This run uses the IHP SG13G2 PDK with a modified .lib file. The gates' delay, capacitance and power values were changed, so the results differ from those of the original IHP SG13G2. The other PDK files (.lef, .gds, wire RC) are unchanged.

--- config.mk ---
export PLATFORM = ihp-sg13g2
export DESIGN_NAME = sipo_capture
export DESIGN_NICKNAME = d
export VERILOG_FILES = /design/src/rtl/sipo_capture.sv
export SDC_FILE = /design/constraint.sdc
export NUM_CORES = 1
export LEC_CHECK = 0
export BUFFER_PORTS_ARGS = -buffer_cell sg13g2_buf_1
export CAP_MARGIN = 10
export CORE_AREA = 25 25 92 95
export CTS_CLUSTER_SIZE = 5
export DETAILED_ROUTE_END_ITERATION = 6
export DIE_AREA = 0 0 117 120
export LIB_FILES = /design/modified/sg13g2_stdcell_typ_1p20V_25C.lib
export PLACE_DENSITY = 0.73
export SETUP_SLACK_MARGIN = 0.05
export SYNTH_ARGS = -nofsm -noshare
export SYNTH_HDL_FRONTEND = slang
export SYNTH_SLANG_ARGS = --single-unit
--- constraint.sdc ---
create_clock -name clk -period 0.8 [get_ports clk]
set_input_delay 0.12 -clock clk [delete_from_list [all_inputs] [get_ports clk]]
set_output_delay 0.12 -clock clk [all_outputs]
set_load 0.02 [all_outputs]
--- src/rtl/sipo_capture.sv ---
// sipo_capture: serial-in/parallel-out capture into a one-deep valid/ready holding register.
// Rev 1.0
`default_nettype none

module sipo_capture #(
  parameter int WIDTH = 8,
  parameter int CW    = $clog2(WIDTH)
) (
  input  logic             clk,
  input  logic             rst_n,
  input  logic             en,
  input  logic             sin,
  input  logic             msb_first,
  input  logic             clr,
  output logic [WIDTH-1:0] pout,
  output logic             pvalid,
  input  logic             pready,
  output logic [CW-1:0]    bit_cnt,
  output logic             overrun
);

  localparam logic [CW-1:0] C_LAST = CW'(WIDTH - 1);

  logic [WIDTH-1:0] sr_q, sr_d;
  logic [CW-1:0]    cnt_q, cnt_d;
  logic             ord_q, ord_d;
  logic [WIDTH-1:0] pout_q, pout_d;
  logic             pvalid_q, pvalid_d;
  logic             ovr_q, ovr_d;

  logic             w_ord;
  logic             w_last;
  logic             w_done;
  logic [WIDTH-1:0] w_shift;

  // The first bit of a word uses msb_first directly, before ord has latched it.
  assign w_ord   = (cnt_q == '0) ? msb_first : ord_q;
  assign w_shift = w_ord ? {sr_q[WIDTH-2:0], sin} : {sin, sr_q[WIDTH-1:1]};
  assign w_last  = (cnt_q == C_LAST);
  assign w_done  = en & ~clr & w_last;

  always_comb begin
    sr_d     = sr_q;
    cnt_d    = cnt_q;
    ord_d    = ord_q;
    pout_d   = pout_q;
    pvalid_d = pvalid_q;
    ovr_d    = ovr_q;

    if (clr) begin
      sr_d  = '0;
      cnt_d = '0;
      ovr_d = 1'b0;
    end else if (en) begin
      if (cnt_q == '0) ord_d = msb_first;
      if (w_last) begin
        sr_d  = '0;
        cnt_d = '0;
      end else begin
        sr_d  = w_shift;
        cnt_d = cnt_q + 1'b1;
      end
    end

    if (w_done) begin
      if (!pvalid_q || pready) begin
        pout_d   = w_shift;
        pvalid_d = 1'b1;
      end else begin
        ovr_d = 1'b1;
      end
    end else if (pvalid_q && pready) begin
      pvalid_d = 1'b0;
    end
  end

  always_ff @(posedge clk or negedge rst_n) begin
    if (!rst_n) begin
      sr_q     <= '0;
      cnt_q    <= '0;
      ord_q    <= 1'b1;
      pout_q   <= '0;
      pvalid_q <= 1'b0;
      ovr_q    <= 1'b0;
    end else begin
      sr_q     <= sr_d;
      cnt_q    <= cnt_d;
      ord_q    <= ord_d;
      pout_q   <= pout_d;
      pvalid_q <= pvalid_d;
      ovr_q    <= ovr_d;
    end
  end

  assign pout    = pout_q;
  assign pvalid  = pvalid_q;
  assign bit_cnt = cnt_q;
  assign overrun = ovr_q;

endmodule

`default_nettype wire

--- ihp-sg13g2_excerpts/config.mk ---
# Excerpt of ihp-sg13g2/config.mk
# The design's config.mk overrides what is set with ?=.
export DONT_USE_CELLS += \
sg13g2_lgcp_1 \
sg13g2_sighold \
sg13g2_slgcp_1 \
sg13g2_dfrbp_2
export IO_PLACER_V ?= Metal2
export IO_PLACER_H ?= Metal3
export MIN_ROUTING_LAYER    ?= Metal2
export MAX_ROUTING_LAYER    ?= Metal5
--- ihp-sg13g2_excerpts/tech.lef ---
# Excerpt of ihp-sg13g2/lef/sg13g2_tech.lef
LAYER Metal1
  TYPE ROUTING ;
  DIRECTION HORIZONTAL ;
  PITCH 0.42 ;
  WIDTH 0.16 ;
END Metal1
LAYER Metal2
  TYPE ROUTING ;
  DIRECTION VERTICAL ;
  PITCH 0.48 ;
  WIDTH 0.20 ;
END Metal2
LAYER Metal3
  TYPE ROUTING ;
  DIRECTION HORIZONTAL ;
  PITCH 0.42 ;
  WIDTH 0.20 ;
END Metal3
LAYER Metal4
  TYPE ROUTING ;
  DIRECTION VERTICAL ;
  PITCH 0.48 ;
  WIDTH 0.20 ;
END Metal4
LAYER Metal5
  TYPE ROUTING ;
  DIRECTION HORIZONTAL ;
  PITCH 0.42 ;
  WIDTH 0.20 ;
END Metal5
# Excerpt of ihp-sg13g2/lef/sg13g2_stdcell.lef
SITE CoreSite
  CLASS CORE ;
  SIZE 0.48 BY 3.78 ;
END CoreSite
--- ihp-sg13g2_excerpts/setRC.tcl ---
# Excerpt of ihp-sg13g2/setRC.tcl
# kohm/um and pF/um, for estimates until the routed wires are extracted.
set_layer_rc -layer Metal2 -resistance 2.53519E-03 -capacitance 1.69121E-04
set_layer_rc -layer Metal3 -resistance 1.54329E-03 -capacitance 1.82832E-04
set_layer_rc -layer Metal4 -resistance 6.31424E-04 -capacitance 1.66454E-04
set_layer_rc -layer Metal5 -resistance 6.84051E-04 -capacitance 8.57431E-05
set_wire_rc -signal -resistance 2.07259E-03 -capacitance 1.73072E-04
set_wire_rc -clock -resistance 2.48603E-03 -capacitance 1.44812E-04
--- ihp-sg13g2_excerpts/modified/cells.lib ---
/* modified .lib: these are not the original PDK's values */
/* An excerpt, not the whole library; the values are the modified ones that the flow read. It holds,
   for a selection of cell families, the type with the most instances after synthesis (run 1). Some
   cells of the worst setup path after layout (run 1) are included. Delay tables are given for some
   arcs of that path, cut to the rows and columns near its slews and loads. Of an arc's conditions,
   only those that set its delay on the path are kept. Further tables are examples, with their first
   few index points only. Other cells, attributes and tables are omitted. */
/* /design/modified/sg13g2_stdcell_typ_1p20V_25C.lib (modified) */
library (sg13g2_stdcell_typ_1p20V_25C) {
  delay_model : table_lookup;
  capacitive_load_unit (1,pf);
  leakage_power_unit : "1pW";
  time_unit : "1ns";
  voltage_unit : "1V";
  nom_voltage : 1.2;
  power_lut_template (POWER_7x7ds1) {
    variable_1 : input_transition_time;
    variable_2 : total_output_net_capacitance;
  }
  lu_table_template (TIMING_DELAY_7x7ds1) {
    variable_1 : input_net_transition;
    variable_2 : total_output_net_capacitance;
  }
  power_lut_template (passive_POWER_7x1ds1) {
    variable_1 : input_transition_time;
  }
  cell (sg13g2_a21o_1) {
    area : 12.7008;
    cell_leakage_power : 113.973;
    pin (X) {
      direction : "output";
      function : "((A1*A2)+B1)";
      max_capacitance : 0.3;
      timing () {
        related_pin : "A1";
        timing_sense : positive_unate;
        timing_type : combinational;
        cell_rise (TIMING_DELAY_7x7ds1) {
          index_1 ("0.0186, 0.0966");
          index_2 ("0.001, 0.0234, 0.039");
          values ( \
            "0.0718841, 0.134799, 0.173971", \
            "0.103812, 0.166839, 0.205991" \
          );
        }
      }
      internal_power () {
        related_pin : "B1";
        rise_power (POWER_7x7ds1) {
          index_1 ("0.0186, 0.0966");
          index_2 ("0.001, 0.0234");
          values ( \
            "0.00902756, 0.00962865", \
            "0.0085133, 0.00902343" \
          );
        }
      }
    }
    pin (A1) {
      direction : "input";
      capacitance : 0.00211971;
      rise_capacitance : 0.00211378;
      fall_capacitance : 0.00212565;
    }
    pin (A2) {
      direction : "input";
      capacitance : 0.00218973;
      rise_capacitance : 0.00222408;
      fall_capacitance : 0.00215536;
    }
    pin (B1) {
      direction : "input";
      capacitance : 0.00205267;
      rise_capacitance : 0.00210285;
      fall_capacitance : 0.0020025;
    }
  }
  cell (sg13g2_and2_1) {
    area : 9.072;
    cell_leakage_power : 66.0528;
    pin (X) {
      direction : "output";
      function : "(A*B)";
      max_capacitance : 0.3;
      timing () {
        related_pin : "B";
        timing_sense : positive_unate;
        timing_type : combinational;
        cell_rise (TIMING_DELAY_7x7ds1) {
          index_1 ("0.0186, 0.0966");
          index_2 ("0.001, 0.0234");
          values ( \
            "0.0871632, 0.17184", \
            "0.125192, 0.210839" \
          );
        }
      }
    }
    pin (A) {
      direction : "input";
      capacitance : 0.00193235;
      rise_capacitance : 0.00193372;
      fall_capacitance : 0.00193096;
    }
    pin (B) {
      direction : "input";
      capacitance : 0.00192745;
      rise_capacitance : 0.00196802;
      fall_capacitance : 0.00188688;
    }
  }
  cell (sg13g2_and4_1) {
    area : 14.5152;
    pin (X) {
      direction : "output";
      function : "(A*B*C*D)";
      max_capacitance : 0.3;
      timing () {
        related_pin : "A";
        timing_sense : positive_unate;
        timing_type : combinational;
        cell_rise (TIMING_DELAY_7x7ds1) {
          index_1 ("0.0186, 0.0966, 0.174");
          index_2 ("0.001, 0.0234");
          values ( \
            "0.139953, 0.241879", \
            "0.176948, 0.279718", \
            "0.207163, 0.311061" \
          );
        }
      }
    }
    pin (A) {
      direction : "input";
      capacitance : 0.00180103;
      rise_capacitance : 0.00179086;
      fall_capacitance : 0.00181119;
    }
    pin (B) {
      direction : "input";
      capacitance : 0.0018968;
      rise_capacitance : 0.001923;
      fall_capacitance : 0.0018706;
    }
    pin (C) {
      direction : "input";
      capacitance : 0.0018933;
      rise_capacitance : 0.00192658;
      fall_capacitance : 0.00186003;
    }
    pin (D) {
      direction : "input";
      capacitance : 0.00189935;
      rise_capacitance : 0.0019398;
      fall_capacitance : 0.0018589;
    }
  }
  cell (sg13g2_buf_2) {
    area : 9.072;
    cell_leakage_power : 101.665;
    pin (X) {
      direction : "output";
      function : "A";
      max_capacitance : 0.6;
      timing () {
        related_pin : "A";
        timing_sense : positive_unate;
        timing_type : combinational;
        cell_rise (TIMING_DELAY_7x7ds1) {
          index_1 ("0.0186, 0.0966");
          index_2 ("0.001, 0.0468, 0.078");
          values ( \
            "0.0611144, 0.13756, 0.185264", \
            "0.101924, 0.179548, 0.2272" \
          );
        }
      }
    }
    pin (A) {
      direction : "input";
      capacitance : 0.00201683;
      rise_capacitance : 0.00205051;
      fall_capacitance : 0.00198315;
    }
  }
  cell (sg13g2_dfrbpq_1) {
    area : 48.9888;
    cell_leakage_power : 306.31;
    pin (Q) {
      direction : "output";
      function : "IQ";
      max_capacitance : 0.3;
    }
    pin (CLK) {
      direction : "input";
      capacitance : 0.00265889;
      rise_capacitance : 0.00285058;
      fall_capacitance : 0.00243526;
      internal_power () {
        rise_power (passive_POWER_7x1ds1) {
          index_1 ("0.0186, 0.0966");
          values ( \
            "0.0169016, 0.0163106" \
          );
        }
      }
    }
    pin (D) {
      direction : "input";
      capacitance : 0.00136284;
      rise_capacitance : 0.00135315;
      fall_capacitance : 0.00137253;
    }
    pin (RESET_B) {
      direction : "input";
      capacitance : 0.00488319;
      rise_capacitance : 0.00489273;
      fall_capacitance : 0.00487524;
    }
    ff (IQ,IQN) {
      clear : "RESET_B'";
      clocked_on : "CLK";
      next_state : "D";
    }
  }
  cell (sg13g2_dfrbpq_2) {
    area : 50.8032;
    pin (Q) {
      direction : "output";
      function : "IQ";
      max_capacitance : 0.6;
      timing () {
        related_pin : "CLK";
        timing_sense : non_unate;
        timing_type : rising_edge;
        cell_rise (TIMING_DELAY_7x7ds1) {
          index_1 ("0.0186, 0.0966");
          index_2 ("0.001, 0.0468");
          values ( \
            "0.194276, 0.277524", \
            "0.237832, 0.321071" \
          );
        }
      }
    }
    pin (CLK) {
      direction : "input";
      capacitance : 0.0026679;
      rise_capacitance : 0.00285991;
      fall_capacitance : 0.00244388;
    }
    pin (D) {
      direction : "input";
      capacitance : 0.00136635;
      rise_capacitance : 0.0013568;
      fall_capacitance : 0.00137591;
    }
    pin (RESET_B) {
      direction : "input";
      capacitance : 0.00492549;
      rise_capacitance : 0.00493544;
      fall_capacitance : 0.00491721;
    }
    ff (IQ,IQN) {
      clear : "RESET_B'";
      clocked_on : "CLK";
      next_state : "D";
    }
  }
  cell (sg13g2_mux2_1) {
    area : 18.144;
    cell_leakage_power : 216.778;
    pin (X) {
      direction : "output";
      function : "(!S*A0)+(S*A1)";
      max_capacitance : 0.3;
      timing () {
        related_pin : "S";
        timing_sense : negative_unate;
        timing_type : combinational;
        when : "(A0 * !A1)";
        cell_fall (TIMING_DELAY_7x7ds1) {
          index_1 ("0.0186, 0.0966");
          index_2 ("0.001, 0.0234, 0.039");
          values ( \
            "0.130291, 0.192403, 0.226362", \
            "0.161672, 0.223717, 0.257791" \
          );
        }
      }
      internal_power () {
        related_pin : "S";
        rise_power (POWER_7x7ds1) {
          index_1 ("0.0186, 0.0966");
          index_2 ("0.001, 0.0234");
          values ( \
            "0.0144321, 0.0150372", \
            "0.0142868, 0.0148613" \
          );
        }
      }
    }
    pin (A0) {
      direction : "input";
      capacitance : 0.00205761;
      rise_capacitance : 0.00208903;
      fall_capacitance : 0.00202618;
    }
    pin (A1) {
      direction : "input";
      capacitance : 0.00213461;
      rise_capacitance : 0.00216591;
      fall_capacitance : 0.00210332;
    }
    pin (S) {
      direction : "input";
      capacitance : 0.00373723;
      rise_capacitance : 0.00377148;
      fall_capacitance : 0.00370298;
    }
  }
  cell (sg13g2_nand3_1) {
    area : 9.072;
    cell_leakage_power : 47.0798;
    pin (Y) {
      direction : "output";
      function : "!(A*B*C)";
      max_capacitance : 0.3;
      timing () {
        related_pin : "A";
        timing_sense : negative_unate;
        timing_type : combinational;
        cell_rise (TIMING_DELAY_7x7ds1) {
          index_1 ("0.0186, 0.0966, 0.174");
          index_2 ("0.001, 0.0234");
          values ( \
            "0.0281805, 0.0983259", \
            "0.0542236, 0.145605", \
            "0.0671468, 0.183175" \
          );
        }
      }
    }
    pin (A) {
      direction : "input";
      capacitance : 0.0025054;
      rise_capacitance : 0.00253669;
      fall_capacitance : 0.00247411;
    }
    pin (B) {
      direction : "input";
      capacitance : 0.00261826;
      rise_capacitance : 0.00270997;
      fall_capacitance : 0.00252654;
    }
    pin (C) {
      direction : "input";
      capacitance : 0.00259188;
      rise_capacitance : 0.00269722;
      fall_capacitance : 0.00248654;
    }
  }
  cell (sg13g2_nor2_1) {
    area : 7.2576;
    cell_leakage_power : 61.3634;
    pin (Y) {
      direction : "output";
      function : "!(A+B)";
      max_capacitance : 0.3;
      timing () {
        related_pin : "A";
        timing_sense : negative_unate;
        timing_type : combinational;
        cell_rise (TIMING_DELAY_7x7ds1) {
          index_1 ("0.0186, 0.0966");
          index_2 ("0.001, 0.0234, 0.039");
          values ( \
            "0.0423674, 0.174646, 0.265323", \
            "0.0662667, 0.20608, 0.297062" \
          );
        }
      }
    }
    pin (A) {
      direction : "input";
      capacitance : 0.00212848;
      rise_capacitance : 0.00210853;
      fall_capacitance : 0.00214843;
    }
    pin (B) {
      direction : "input";
      capacitance : 0.00204334;
      rise_capacitance : 0.00209494;
      fall_capacitance : 0.00199174;
    }
  }
  cell (sg13g2_o21ai_1) {
    area : 9.072;
    cell_leakage_power : 107.644;
    pin (Y) {
      direction : "output";
      function : "!((A1+A2)*B1)";
      max_capacitance : 0.3;
      timing () {
        related_pin : "A1";
        timing_sense : negative_unate;
        timing_type : combinational;
        cell_rise (TIMING_DELAY_7x7ds1) {
          index_1 ("0.0186, 0.0966");
          index_2 ("0.001, 0.0234, 0.039");
          values ( \
            "0.0655047, 0.219154, 0.324364", \
            "0.0934413, 0.250911, 0.356399" \
          );
        }
      }
    }
    pin (A1) {
      direction : "input";
      capacitance : 0.00276467;
      rise_capacitance : 0.00284063;
      fall_capacitance : 0.00268871;
    }
    pin (A2) {
      direction : "input";
      capacitance : 0.00273929;
      rise_capacitance : 0.00289258;
      fall_capacitance : 0.002586;
    }
    pin (B1) {
      direction : "input";
      capacitance : 0.0026319;
      rise_capacitance : 0.00270569;
      fall_capacitance : 0.0025581;
    }
  }
  cell (sg13g2_xor2_1) {
    area : 14.5152;
    cell_leakage_power : 120.131;
    pin (X) {
      direction : "output";
      function : "(A^B)";
      max_capacitance : 0.3;
      timing () {
        related_pin : "A";
        timing_sense : non_unate;
        timing_type : combinational;
        cell_rise (TIMING_DELAY_7x7ds1) {
          index_1 ("0.0186, 0.0966, 0.174");
          index_2 ("0.001, 0.0234, 0.039");
          values ( \
            "0.0763441, 0.247867, 0.365343", \
            "0.113541, 0.290897, 0.408755", \
            "0.136305, 0.327119, 0.445964" \
          );
        }
      }
    }
    pin (A) {
      direction : "input";
      capacitance : 0.00488348;
      rise_capacitance : 0.0049416;
      fall_capacitance : 0.00482535;
    }
    pin (B) {
      direction : "input";
      capacitance : 0.00436527;
      rise_capacitance : 0.00443425;
      fall_capacitance : 0.00429628;
    }
  }
}
Results with the modified .lib:
; ---- The excerpt's cells in the synthesized netlist (run 1)
[synth_cell_usage]
columns = lib_cell, n, total_area_um2
row1 = mux2_1, 32, 580.6
row2 = dfrbpq_1, 22, 1077.8
row3 = and2_1, 10, 90.7
row4 = a21o_1, 8, 101.6
row5 = nand3_1, 4, 36.3
row6 = nor2_1, 4, 29.0
row7 = buf_2, 3, 27.2
row8 = xor2_1, 2, 29.0
row9 = and4_1, 1, 14.5
row10 = o21ai_1, 1, 9.1
row11 = other types (9), 11, 117.9
row12 = all cells, 98, 2113.8

; ---- Cell delays on the worst setup path of the routed design (run 1)
; Loads are pin plus wire capacitance. Wire resistance can move a delay away from a plain table lookup.
[layout_launch]
path_kind = flip-flop to flip-flop
launch_clk_at_ns = 0.2130
[layout_path_arcs]
columns = lib_cell, pins, edge_in_out, wire_delay_in_ns, in_slew_ns, output_load_pF, cell_delay_ns, out_arrival_ns
row1 = dfrbpq_2, CLK to Q, rise to rise, 0.0000, 0.0722, 0.0189, 0.2566, 0.4696
row2 = and2_1, B to X, rise to rise, 0.0002, 0.0588, 0.0059, 0.1255, 0.5953
row3 = and4_1, A to X, rise to rise, 0.0000, 0.0458, 0.0134, 0.2096, 0.8050
row4 = buf_2, A to X, rise to rise, 0.0001, 0.0950, 0.0192, 0.1317, 0.9368
row5 = mux2_1, S to X, rise to fall, 0.0004, 0.0557, 0.0030, 0.1508, 1.0880
[layout_path_end]
t_arrival_ns = 1.0880
required_time_ns = 0.8908
path_slack_ns = -0.1972

Results with the modified .lib:
==> impl_metrics.prom, run 1 <==
# TYPE chip_impl_metric gauge
chip_impl_metric{name="synthCells",unit=""} 98
chip_impl_metric{name="mappedNetlistNets",unit=""} 105
chip_impl_metric{name="antenna_found_initial",unit=""} 0
chip_impl_info{name="rsz0062_at_grt",value="true"} 1
chip_impl_metric{name="ctsHtreeMaxLevel",unit=""} 2
chip_impl_metric{name="post_synth.cell_area_avg",unit="um2"} 21.6
chip_impl_info{name="cts_tree",value="built"} 1
chip_impl_info{name="reg2reg_to",value="pout[5]"} 1
chip_impl_info{name="min_path_type",value="primary input to asynchronous set/reset pin"} 1
chip_impl_metric{name="place_hpwl",unit="um"} 3050
chip_impl_metric{name="finalCritPeriodShare",unit="%"} 125
chip_impl_info{name="clockRootBuffer",value="sg13g2_buf_2"} 1
chip_impl_info{name="violated_checks",value="setup timing"} 1
chip_impl_info{name="critical_register_to_register_path_startpoint",value="bit_cnt[0]"} 1
chip_impl_metric{name="pin_count",unit=""} 20
chip_impl_metric{name="dr.pass1.iters",unit=""} 4
chip_impl_metric{name="maxSlewViolCount",unit=""} 0
chip_impl_metric{name="worst_slew_pin_slew",unit="ps"} 153
chip_impl_metric{name="vias",unit=""} 885
chip_impl_metric{name="maximum_number_of_pins_on_one_net_before_global_route_repair",unit=""} 9
chip_impl_metric{name="drv_fanout",unit=""} 0
chip_impl_metric{name="hold_buffers",unit=""} 0
chip_impl_metric{name="power_density",unit="nW/um2"} 1180
chip_impl_metric{name="cts_buf_count",unit=""} 5
chip_impl_metric{name="globalRoute.totalOverflow",unit=""} 0
chip_impl_metric{name="place.gp.congestion",unit=""} 0.481
chip_impl_metric{name="wirelength",unit="um"} 4040
chip_impl_metric{name="critical_path_required",unit="ps"} 890
chip_impl_metric{name="max_cap_violations",unit=""} 0
chip_impl_metric{name="starting_utilization_of_the_core_area",unit="%"} 46.9
chip_impl_metric{name="sequential_cell_area",unit="um2"} 1080
chip_impl_metric{name="yosys_register_bits",unit=""} 22
chip_impl_metric{name="antenna_violating_nets_remaining",unit=""} 0
chip_impl_metric{name="netlist_area",unit="um2"} 2110
chip_impl_metric{name="finalSetupViolations",unit=""} 22
chip_impl_metric{name="multiInputGateArea",unit="um2"} 987
chip_impl_metric{name="drc_errors",unit=""} 0
chip_impl_metric{name="final-hold-violation-count",unit=""} 0
chip_impl_metric{name="drive_above_1_share",unit="%"} 24.7
chip_impl_metric{name="insertion_delay",unit="ps"} 220
chip_impl_metric{name="core_area",unit="um2"} 4510
chip_impl_metric{name="port_buffers",unit=""} 19
chip_impl_metric{name="filler_cell_count",unit=""} 229
chip_impl_metric{name="static_power_due_to_leakage",unit="nW"} 69.2
chip_impl_metric{name="die_w",unit="um"} 117
chip_impl_metric{name="yosys_warnings",unit=""} 1
chip_impl_metric{name="fin_tns_setup",unit="ps"} -2660
chip_impl_metric{name="r2r.worst_path.cells",unit=""} 4
chip_impl_metric{name="syn2layout_area_growth",unit="%"} 29.6
chip_impl_metric{name="ff2ff_setup_slack",unit="ps"} -200
chip_impl_metric{name="critPathArrivalTime",unit="ps"} 1090
chip_impl_info{name="status",value="finished with violations"} 1
chip_impl_metric{name="relSlewSlack",unit="%"} 93.9
chip_impl_info{name="startpoint_type",value="register"} 1
chip_impl_metric{name="drt-wirelength-per-cell",unit="um"} 26.9
chip_impl_metric{name="cts.path.max_buffers",unit=""} 2
chip_impl_metric{name="number_of_tap_cells_inserted",unit=""} 0
chip_impl_info{name="timing_worst_setup_path_type",value="register to register"} 1
chip_impl_metric{name="yosys.cell_types.count",unit=""} 19
chip_impl_metric{name="antennaDiodeCount",unit=""} 0
chip_impl_metric{name="grt_pass1_vias",unit=""} 948
chip_impl_metric{name="dp_worst_setup_slack",unit="ps"} -177
chip_impl_metric{name="timing.final.crit_period",unit="ps"} 997
chip_impl_info{name="critical_path.endpoint_type",value="register"} 1
chip_impl_metric{name="rows",unit=""} 18
chip_impl_metric{name="clock-sinks",unit=""} 22
chip_impl_metric{name="initialDrtViolationCount",unit=""} 63
chip_impl_metric{name="die-height",unit="um"} 120
chip_impl_metric{name="clock_transition_at_the_registers_of_the_reported_paths",unit="ps"} 80
chip_impl_metric{name="final_hold_slack",unit="ps"} 201
chip_impl_metric{name="post_drt_via_cell_ratio",unit=""} 5.90
chip_impl_metric{name="post-route-worst-setup-slack",unit="ps"} -197
chip_impl_metric{name="globalRouteTotalUtil",unit="%"} 4.13
chip_impl_metric{name="fmaxAchievable",unit="GHz"} 1.00
chip_impl_metric{name="design.die.area",unit="um2"} 14000
chip_impl_metric{name="final_nets",unit=""} 156
chip_impl_metric{name="clock-skew-final",unit="ps"} 14.7
chip_impl_metric{name="path_max_fanout",unit=""} 3
chip_impl_metric{name="max-vdd-ir-drop",unit="uV"} 6470
chip_impl_metric{name="synth-seq-area-share",unit="%"} 51.0
chip_impl_metric{name="grt_first_pass_wirelength",unit="um"} 6170
registers in the layout (all words and copies together), names as in the netlist:
signal	cells
ord_q	1
pout	8
sr_q	8
bit_cnt	3
overrun	1
pvalid	1
layer usage:
layer / global-route usage, % / routed length, um
Metal5: 0 / 0
Metal3: 6.33 / 1700
Metal2: 10.8 / 2260
Metal4: 0 / 81
cells in the final DEF, fill, tap and decap left out, drive strengths merged, types with 2 or more instances in the layout:
master,count
a21o,8
and2,10
buf,57
dfrbpq,22
mux2,32
nand2,2
nand2b,2
nand3,4
nor2,4
nor2b,2
xor2,2
through the flow:
| stage | power (mW) | std cells | area [um2] | utilization [%] |
|---|---|---|---|---|
| after floorplan | 2.61 | 98 | 2120 | - |
| after global placement | 2.69 | 137 | 2390 | 53.1 |
| after detailed placement | 2.70 | 137 | 2390 | 53.1 |
| after CTS | 3.20 | 148 | 2590 | 57.5 |
| after global routing | 3.32 | 150 | 2740 | 60.8 |
| final | 3.24 | 150 | 2740 | 60.8 |
cells in the mapped netlist:
cell type / count / area [um2]
sg13g2_a21o_1: 8 / 102
sg13g2_a21oi_1: 1 / 9.07
sg13g2_and2_1: 10 / 90.7
sg13g2_and4_1: 1 / 14.5
sg13g2_buf_1: 1 / 7.26
sg13g2_buf_2: 3 / 27.2
sg13g2_buf_8: 1 / 23.6
sg13g2_dfrbpq_1: 22 / 1080
sg13g2_mux2_1: 32 / 581
sg13g2_nand2_1: 2 / 14.5
sg13g2_nand2b_1: 2 / 18.1
sg13g2_nand3_1: 4 / 36.3
sg13g2_nor2_1: 4 / 29.0
sg13g2_nor2b_1: 1 / 9.07
sg13g2_nor2b_2: 1 / 12.7
sg13g2_nor3_1: 1 / 9.07
sg13g2_o21ai_1: 1 / 9.07
sg13g2_xnor2_1: 1 / 14.5
sg13g2_xor2_1: 2 / 29.0
layout make-up:
class / instances / area share [%]
Clock buffer: 8 / 2.98
Multi-Input combinational cell: 71 / 36.0
Sequential cell: 22 / 39.5
Timing Repair Buffer: 49 / 21.5
report_power, final:
group          switching, mW  internal (mW)  total (mW)
sequential            0.0131           2.31        2.33
clock                  0.233          0.280       0.513
combinational          0.119          0.284       0.403
total                  0.366           2.88        3.24
repair_timing:
action / CTS / global route
setup endpoints to repair: 24 / 32
pin swaps: 4 / 5
resized for setup: 15 / 19
setup buffers: 3 / 4
worst max path at each step:
stage,depth (start not counted),startpoint,to
after global placement,4,bit_cnt[1],pout[6]
after CTS,4,bit_cnt[1],pout[0]
after detailed placement,4,bit_cnt[1],pout[6]
after global routing,4,bit_cnt[1],pout[6]
final,4,bit_cnt[0],pout[5]
after floorplan,4,bit_cnt[0],pout[0]
worst max-delay path, stage by stage, from the launching register on:
cell and delay [ps]:
sg13g2_dfrbpq_2 260, sg13g2_and2_1 130, sg13g2_and4_1 210, sg13g2_buf_2 130, sg13g2_mux2_1 150
cell families after synthesis:
kind of cell | after synthesis | synth area share (%)
flops | 22 | 51.0
buf+inv | 5 | 2.75
compound gates | 10 | 5.67
simple gates | 26 | 11.1
xor+xnor | 3 | 2.06
mux | 32 | 27.5
Note: power is estimated with default switching activity, not from simulation.
==> run 2: changes to the inputs <==
- PLACE_DENSITY: 0.73 -> 0.7
- clock period: 0.8 -> 1.1 ns (I/O delays scaled with it)
Results with the modified .lib:
==> impl_metrics.prom, run 2 (synthesis gave the netlist of run 1 again) <==
# TYPE chip_impl_metric gauge
chip_impl_info{name="status",value="finished, final reports clean"} 1
chip_impl_metric{name="post_drt_via_cell_ratio",unit=""} 5.87
chip_impl_info{name="min_path_type",value="primary input to register"} 1
chip_impl_metric{name="filler_cell_count",unit=""} 255
chip_impl_metric{name="max_cap_violations",unit=""} 0
chip_impl_metric{name="drc_errors",unit=""} 0
chip_impl_metric{name="finalSetupViolations",unit=""} 0
chip_impl_metric{name="drv_fanout",unit=""} 0
chip_impl_metric{name="antenna_found_initial",unit=""} 0
chip_impl_info{name="cpMaxStageDelayCell",value="sg13g2_dfrbpq_1"} 1
chip_impl_metric{name="instance_count_along_the_most_critical_hold_path",unit=""} 2
chip_impl_info{name="hold-path-endpoint",value="bit_cnt[1]"} 1
chip_impl_metric{name="worst_slew_pin_slew",unit="ps"} 199
chip_impl_metric{name="finalCritPeriodShare",unit="%"} 89.6
chip_impl_metric{name="core_area",unit="um2"} 4510
chip_impl_metric{name="intPower",unit="mW"} 2.03
chip_impl_metric{name="combinational_share_of_power",unit="%"} 9.9
chip_impl_metric{name="syn2layout_area_growth",unit="%"} 13.6
chip_impl_metric{name="worst-path-buf-inv",unit=""} 1
chip_impl_metric{name="drt-wirelength-per-cell",unit="um"} 27.1
chip_impl_info{name="path_delay_family",value="simple AND/OR/NAND/NOR gates"} 1
chip_impl_info{name="clockRootBuffer",value="sg13g2_buf_2"} 1
chip_impl_metric{name="fin_tns_setup",unit="ps"} 0
chip_impl_metric{name="post-cts-setup-buffer-count",unit=""} 0
chip_impl_metric{name="total_switching_power",unit="mW"} 0.243
chip_impl_metric{name="timing.final.crit_period",unit="ps"} 985
chip_impl_info{name="dr.max_layer_used",value="Metal4"} 1
chip_impl_metric{name="post-layout-total-power",unit="mW"} 2.27
chip_impl_info{name="timing_worst_setup_path_type",value="register to register"} 1
chip_impl_metric{name="dr.pass1.iters",unit=""} 4
chip_impl_metric{name="wl_metal2",unit="um"} 1980
chip_impl_metric{name="power_frac_seq",unit="%"} 74.7
chip_impl_metric{name="max-vdd-ir-drop",unit="uV"} 6650
chip_impl_metric{name="slowest_delay",unit="ps"} 240
chip_impl_metric{name="wirelength",unit="um"} 3630
chip_impl_metric{name="globalRoute.totalOverflow",unit=""} 0
chip_impl_info{name="mostFrequentLayoutCell",value="sg13g2_mux2_1"} 1
chip_impl_metric{name="cts.path.max_buffers",unit=""} 2
chip_impl_info{name="final_cell_mix",value="sg13g2_mux2_1, sg13g2_buf_1, sg13g2_dfrbpq_1"} 1
chip_impl_metric{name="number_of_tap_cells_inserted",unit=""} 0
chip_impl_metric{name="path_max_fanout",unit=""} 5
chip_impl_metric{name="relSlewSlack",unit="%"} 92.1
chip_impl_metric{name="insertion_delay",unit="ps"} 220
chip_impl_metric{name="vias",unit=""} 787
chip_impl_info{name="critical_register_to_register_path_startpoint",value="bit_cnt[1]"} 1
chip_impl_metric{name="die-height",unit="um"} 120
chip_impl_metric{name="grt_pass1_vias",unit=""} 876
chip_impl_metric{name="antennaDiodeCount",unit=""} 0
chip_impl_metric{name="pin_count",unit=""} 20
chip_impl_metric{name="power_density",unit="nW/um2"} 947
chip_impl_info{name="reg2reg_to",value="pout[0]"} 1
chip_impl_metric{name="rows",unit=""} 18
chip_impl_metric{name="cts_buf_count",unit=""} 5
chip_impl_metric{name="maximum_number_of_pins_on_one_net_before_global_route_repair",unit=""} 9
chip_impl_metric{name="place.gp.congestion",unit=""} 0.482
chip_impl_metric{name="maxSlewViolCount",unit=""} 0
chip_impl_info{name="rsz0062_at_grt",value="false"} 1
chip_impl_metric{name="r2r.worst_path.cells",unit=""} 4
chip_impl_metric{name="static_power_due_to_leakage",unit="nW"} 74.0
chip_impl_metric{name="p_clk_share",unit="%"} 15.4
chip_impl_metric{name="worst-path-stages",unit=""} 4
chip_impl_metric{name="final-hold-violation-count",unit=""} 0
chip_impl_metric{name="starting_utilization_of_the_core_area",unit="%"} 46.9
chip_impl_metric{name="critPathArrivalTime",unit="ps"} 1070
chip_impl_metric{name="globalRouteTotalUtil",unit="%"} 3.86
chip_impl_metric{name="die_w",unit="um"} 117
chip_impl_metric{name="ff2ff_setup_slack",unit="ps"} 110
chip_impl_metric{name="final_nets",unit=""} 141
chip_impl_info{name="critical_path.endpoint_type",value="register"} 1
chip_impl_metric{name="design.die.area",unit="um2"} 14000
chip_impl_metric{name="ctsHtreeMaxLevel",unit=""} 2
chip_impl_metric{name="place_hpwl",unit="um"} 2860
chip_impl_metric{name="initialDrtViolationCount",unit=""} 52
chip_impl_metric{name="wl_metal4",unit="um"} 82
chip_impl_metric{name="grt_first_pass_wirelength",unit="um"} 5790
chip_impl_info{name="crit_path_cell_trace",value="and2_1, and4_1, buf_2, mux2_1"} 1
chip_impl_metric{name="drive_above_1_share",unit="%"} 11.2
chip_impl_metric{name="finish.utilization",unit="%"} 53.3
chip_impl_metric{name="wl_metal3",unit="um"} 1570
chip_impl_metric{name="antenna_violating_nets_remaining",unit=""} 0
chip_impl_metric{name="power_switching_share",unit="%"} 10.7
chip_impl_metric{name="critical_path_required",unit="ps"} 1190
chip_impl_info{name="startpoint_type",value="register"} 1
chip_impl_metric{name="fmaxAchievable",unit="GHz"} 1.02
chip_impl_info{name="min-delay-start",value="clr"} 1
chip_impl_metric{name="clock-skew-final",unit="ps"} 4.79
chip_impl_metric{name="clock-sinks",unit=""} 22
chip_impl_metric{name="clock_transition_at_the_registers_of_the_reported_paths",unit="ps"} 70
chip_impl_metric{name="port_buffers",unit=""} 19
chip_impl_info{name="cts_tree",value="built"} 1
-- run 2: metrics by stage --
stage / area [um2] / hold WS (ps) / std cells / worst slack [ps]
after CTS: 2380 / 138 / 134 / 76.6
after floorplan: 2110 / 227 / 98 / 65.4
after global placement: 2310 / 325 / 127 / 114
after detailed placement: 2310 / 324 / 127 / 96.2
final: 2400 / 139 / 134 / 115
after global routing: 2400 / 130 / 134 / 73.4
-- run 2: repair_timing --
| action | CTS | global route |
|---|---|---|
| hold buffers | 0 | 0 |
| gates resized for setup | 0 | 5 |
| endpoints found under the setup margin | 0 | 15 |
-- run 2: worst reg2reg max path, delay by kind of cell, from the launching register on --
family                 cells  stage delay (ps)
AND/OR/NAND/NOR            2              330
multiplexers               1              160
buffers and inverters      1              120
flip-flops                 1              240
-- run 2: cell type report --
type	count	area, um2	area share, %
Timing Repair Buffer	34	261	10.9
Clock buffer	7	74.4	3.10
Multi-Input combinational cell	71	985	41.0
Sequential cell	22	1080	45.0
-- run 2: worst max-delay path by stage --
stage | to | slack (ps) | from
after floorplan | pout[0] | 70 | bit_cnt[0]
after detailed placement | pout[2] | 100 | en
after global placement | pout[2] | 110 | bit_cnt[0]
after global routing | pout[0] | 70 | bit_cnt[1]
after CTS | pout[0] | 80 | bit_cnt[0]
final | pout[0] | 110 | bit_cnt[1]
-- run 2: metal layers --
| layer | GRT usage [%] | up-vias |
|---|---|---|
| Metal5 | 0 | - |
| Metal3 | 6.11 | 16 |
| Metal1 | - | 434 |
| Metal4 | 0 | 0 |
| Metal2 | 9.83 | 337 |
-- run 2: power by group through the flow --
| stage | sequential (mW) | clock [mW] | combinational, mW |
|---|---|---|---|
| 6_report | 1.70 | 0.350 | 0.224 |
| 5_1_grt | 1.69 | 0.394 | 0.239 |
| 3_3_place_gp | 1.73 | 0 | 0.214 |
| 3_5_place_dp | 1.73 | 0 | 0.219 |
| 4_1_cts | 1.69 | 0.358 | 0.219 |
| 2_1_floorplan | 1.73 | 0 | 0.166 |
==> run 3: changes to the inputs <==
- RECOVER_POWER: default -> 50
Results with the modified .lib:
==> impl_metrics.prom, run 3 (synthesis gave the netlist of run 1 again) <==
# TYPE chip_impl_metric gauge
chip_impl_info{name="status",value="finished, final reports clean"} 1
chip_impl_metric{name="finalCritPeriodShare",unit="%"} 90.5
chip_impl_metric{name="worst_slew_pin_slew",unit="ps"} 208
chip_impl_metric{name="power_density",unit="nW/um2"} 947
chip_impl_metric{name="max_cap_violations",unit=""} 0
chip_impl_info{name="startpoint_type",value="register"} 1
chip_impl_metric{name="max-vdd-ir-drop",unit="uV"} 6630
chip_impl_info{name="critical_path.endpoint_type",value="register"} 1
chip_impl_metric{name="design.die.area",unit="um2"} 14000
chip_impl_info{name="timing_worst_setup_path_type",value="register to register"} 1
chip_impl_metric{name="grt_pass1_vias",unit=""} 876
chip_impl_metric{name="drv_fanout",unit=""} 0
chip_impl_metric{name="clock_transition_at_the_registers_of_the_reported_paths",unit="ps"} 70
chip_impl_info{name="critical_register_to_register_path_startpoint",value="bit_cnt[0]"} 1
chip_impl_metric{name="critPathArrivalTime",unit="ps"} 1080
chip_impl_info{name="rsz0062_at_grt",value="false"} 1
chip_impl_info{name="cts_tree",value="built"} 1
chip_impl_metric{name="drive_above_1_share",unit="%"} 10.4
chip_impl_metric{name="place_hpwl",unit="um"} 2860
chip_impl_metric{name="cts.path.max_buffers",unit=""} 2
chip_impl_metric{name="port_buffers",unit=""} 19
chip_impl_metric{name="maximum_number_of_pins_on_one_net_before_global_route_repair",unit=""} 9
chip_impl_metric{name="post-layout-total-power",unit="mW"} 2.27
chip_impl_metric{name="starting_utilization_of_the_core_area",unit="%"} 46.9
chip_impl_metric{name="initialDrtViolationCount",unit=""} 52
chip_impl_metric{name="final-hold-violation-count",unit=""} 0
chip_impl_metric{name="fmaxAchievable",unit="GHz"} 1.00
chip_impl_metric{name="dp.cells",unit=""} 127
chip_impl_metric{name="insertion_delay",unit="ps"} 220
chip_impl_metric{name="grt_first_pass_wirelength",unit="um"} 5790
chip_impl_metric{name="die_w",unit="um"} 117
chip_impl_metric{name="drt-wirelength-per-cell",unit="um"} 27.1
chip_impl_info{name="final_cell_mix",value="sg13g2_mux2_1, sg13g2_buf_1, sg13g2_dfrbpq_1"} 1
chip_impl_metric{name="critical_path_required",unit="ps"} 1190
chip_impl_metric{name="relSlewSlack",unit="%"} 91.7
chip_impl_info{name="critical_path.endpoint",value="pout[0]"} 1
chip_impl_metric{name="finalSetupViolations",unit=""} 0
chip_impl_metric{name="die-height",unit="um"} 120
chip_impl_metric{name="rows",unit=""} 18
chip_impl_info{name="mostFrequentLayoutCell",value="sg13g2_mux2_1"} 1
chip_impl_metric{name="pin_count",unit=""} 20
chip_impl_metric{name="core_area",unit="um2"} 4510
chip_impl_metric{name="static_power_due_to_leakage",unit="nW"} 73.9
chip_impl_metric{name="drc_errors",unit=""} 0
chip_impl_metric{name="final_nets",unit=""} 141
chip_impl_info{name="critPathLaunch",value="bit_cnt[0]"} 1
chip_impl_metric{name="globalRouteTotalUtil",unit="%"} 3.86
chip_impl_info{name="reg2reg_to",value="pout[0]"} 1
chip_impl_metric{name="cts_buf_count",unit=""} 5
chip_impl_metric{name="dr.pass1.iters",unit=""} 4
chip_impl_metric{name="syn2layout_area_growth",unit="%"} 13.5
chip_impl_metric{name="r2r.worst_path.cells",unit=""} 4
chip_impl_metric{name="path_max_fanout",unit=""} 5
chip_impl_metric{name="clock-skew-final",unit="ps"} 5.84
chip_impl_metric{name="hold_buffers",unit=""} 0
chip_impl_metric{name="timing.final.crit_period",unit="ps"} 996
chip_impl_metric{name="vias",unit=""} 791
chip_impl_metric{name="ff2ff_setup_slack",unit="ps"} 100
chip_impl_metric{name="post_drt_via_cell_ratio",unit=""} 5.90
chip_impl_metric{name="place.gp.congestion",unit=""} 0.482
chip_impl_metric{name="wirelength",unit="um"} 3630
chip_impl_info{name="min_path_type",value="primary input to register"} 1
chip_impl_metric{name="filler_cell_count",unit=""} 256
chip_impl_metric{name="maxSlewViolCount",unit=""} 0
chip_impl_metric{name="post-route-worst-setup-slack",unit="ps"} 104
chip_impl_info{name="clockRootBuffer",value="sg13g2_buf_2"} 1
chip_impl_metric{name="antennaDiodeCount",unit=""} 0
chip_impl_metric{name="ctsHtreeMaxLevel",unit=""} 2
chip_impl_metric{name="finish.cell_count_without_fillers",unit=""} 134
chip_impl_metric{name="antenna_found_initial",unit=""} 0
chip_impl_metric{name="globalRoute.totalOverflow",unit=""} 0
chip_impl_metric{name="fin_tns_setup",unit="ps"} 0
chip_impl_metric{name="antenna_violating_nets_remaining",unit=""} 0
chip_impl_metric{name="dp_worst_setup_slack",unit="ps"} 96.2
chip_impl_metric{name="number_of_tap_cells_inserted",unit=""} 0
chip_impl_metric{name="clock-sinks",unit=""} 22
==> run 3: through the flow <==
stage               hold slack [ps]  cell area (um2)  util, %
detailed placement              324             2310     51.2
global route                    130             2400     53.2
global placement                325             2310     51.2
finish                          139             2400     53.2
CTS                             138             2380     52.9
floorplan                       227             2110        -
==> run 3: worst min-delay path by stage <==
stage	slack, ps	endpoint	cells after the start	startpoint
finish	140	bit_cnt[1]	2	clr
global route	130	bit_cnt[1]	2	clr
detailed placement	320	overrun	2	overrun
floorplan	230	bit_cnt[0]	1	clr
CTS	140	bit_cnt[1]	2	clr
global placement	330	overrun	2	overrun
==> run 3: cell type report <==
class / count / area, um2 / area share, %
Sequential cell: 22 / 1080 / 44.9
Multi-Input combinational cell: 71 / 985 / 41.1
Clock buffer: 7 / 74.4 / 3.10
Timing Repair Buffer: 34 / 261 / 10.9
==> run 3: routing by layer <==
| layer | routed length [um] | track usage (%) | vias to the layer above | share of wire [%] |
|---|---|---|---|---|
| Metal1 | - | - | 433 | - |
| Metal2 | 2030 | 9.83 | 350 | 56 |
| Metal3 | 1570 | 6.11 | 8 | 43 |
| Metal4 | 39 | 0 | 0 | 1.1 |
| Metal5 | 0 | 0 | - | 0 |
==> run 3: what timing repair did <==
item | CTS | global route
resized for setup | 0 | 5
setup buffers | 0 | 0
setup endpoints to repair | 0 | 15
==> run 3: power breakdown <==
part	internal [mW]	switching, mW	total [mW]
registers	1.68	0.0145	1.70
clock network	0.191	0.161	0.352
logic	0.154	0.0689	0.223
==> run 3: worst max-delay path, cell delays in order, from the launching register on <==
cell and delay (ps):
sg13g2_dfrbpq_1 250, sg13g2_and2_1 130, sg13g2_and4_1 200, sg13g2_buf_2 120, sg13g2_mux2_1 160
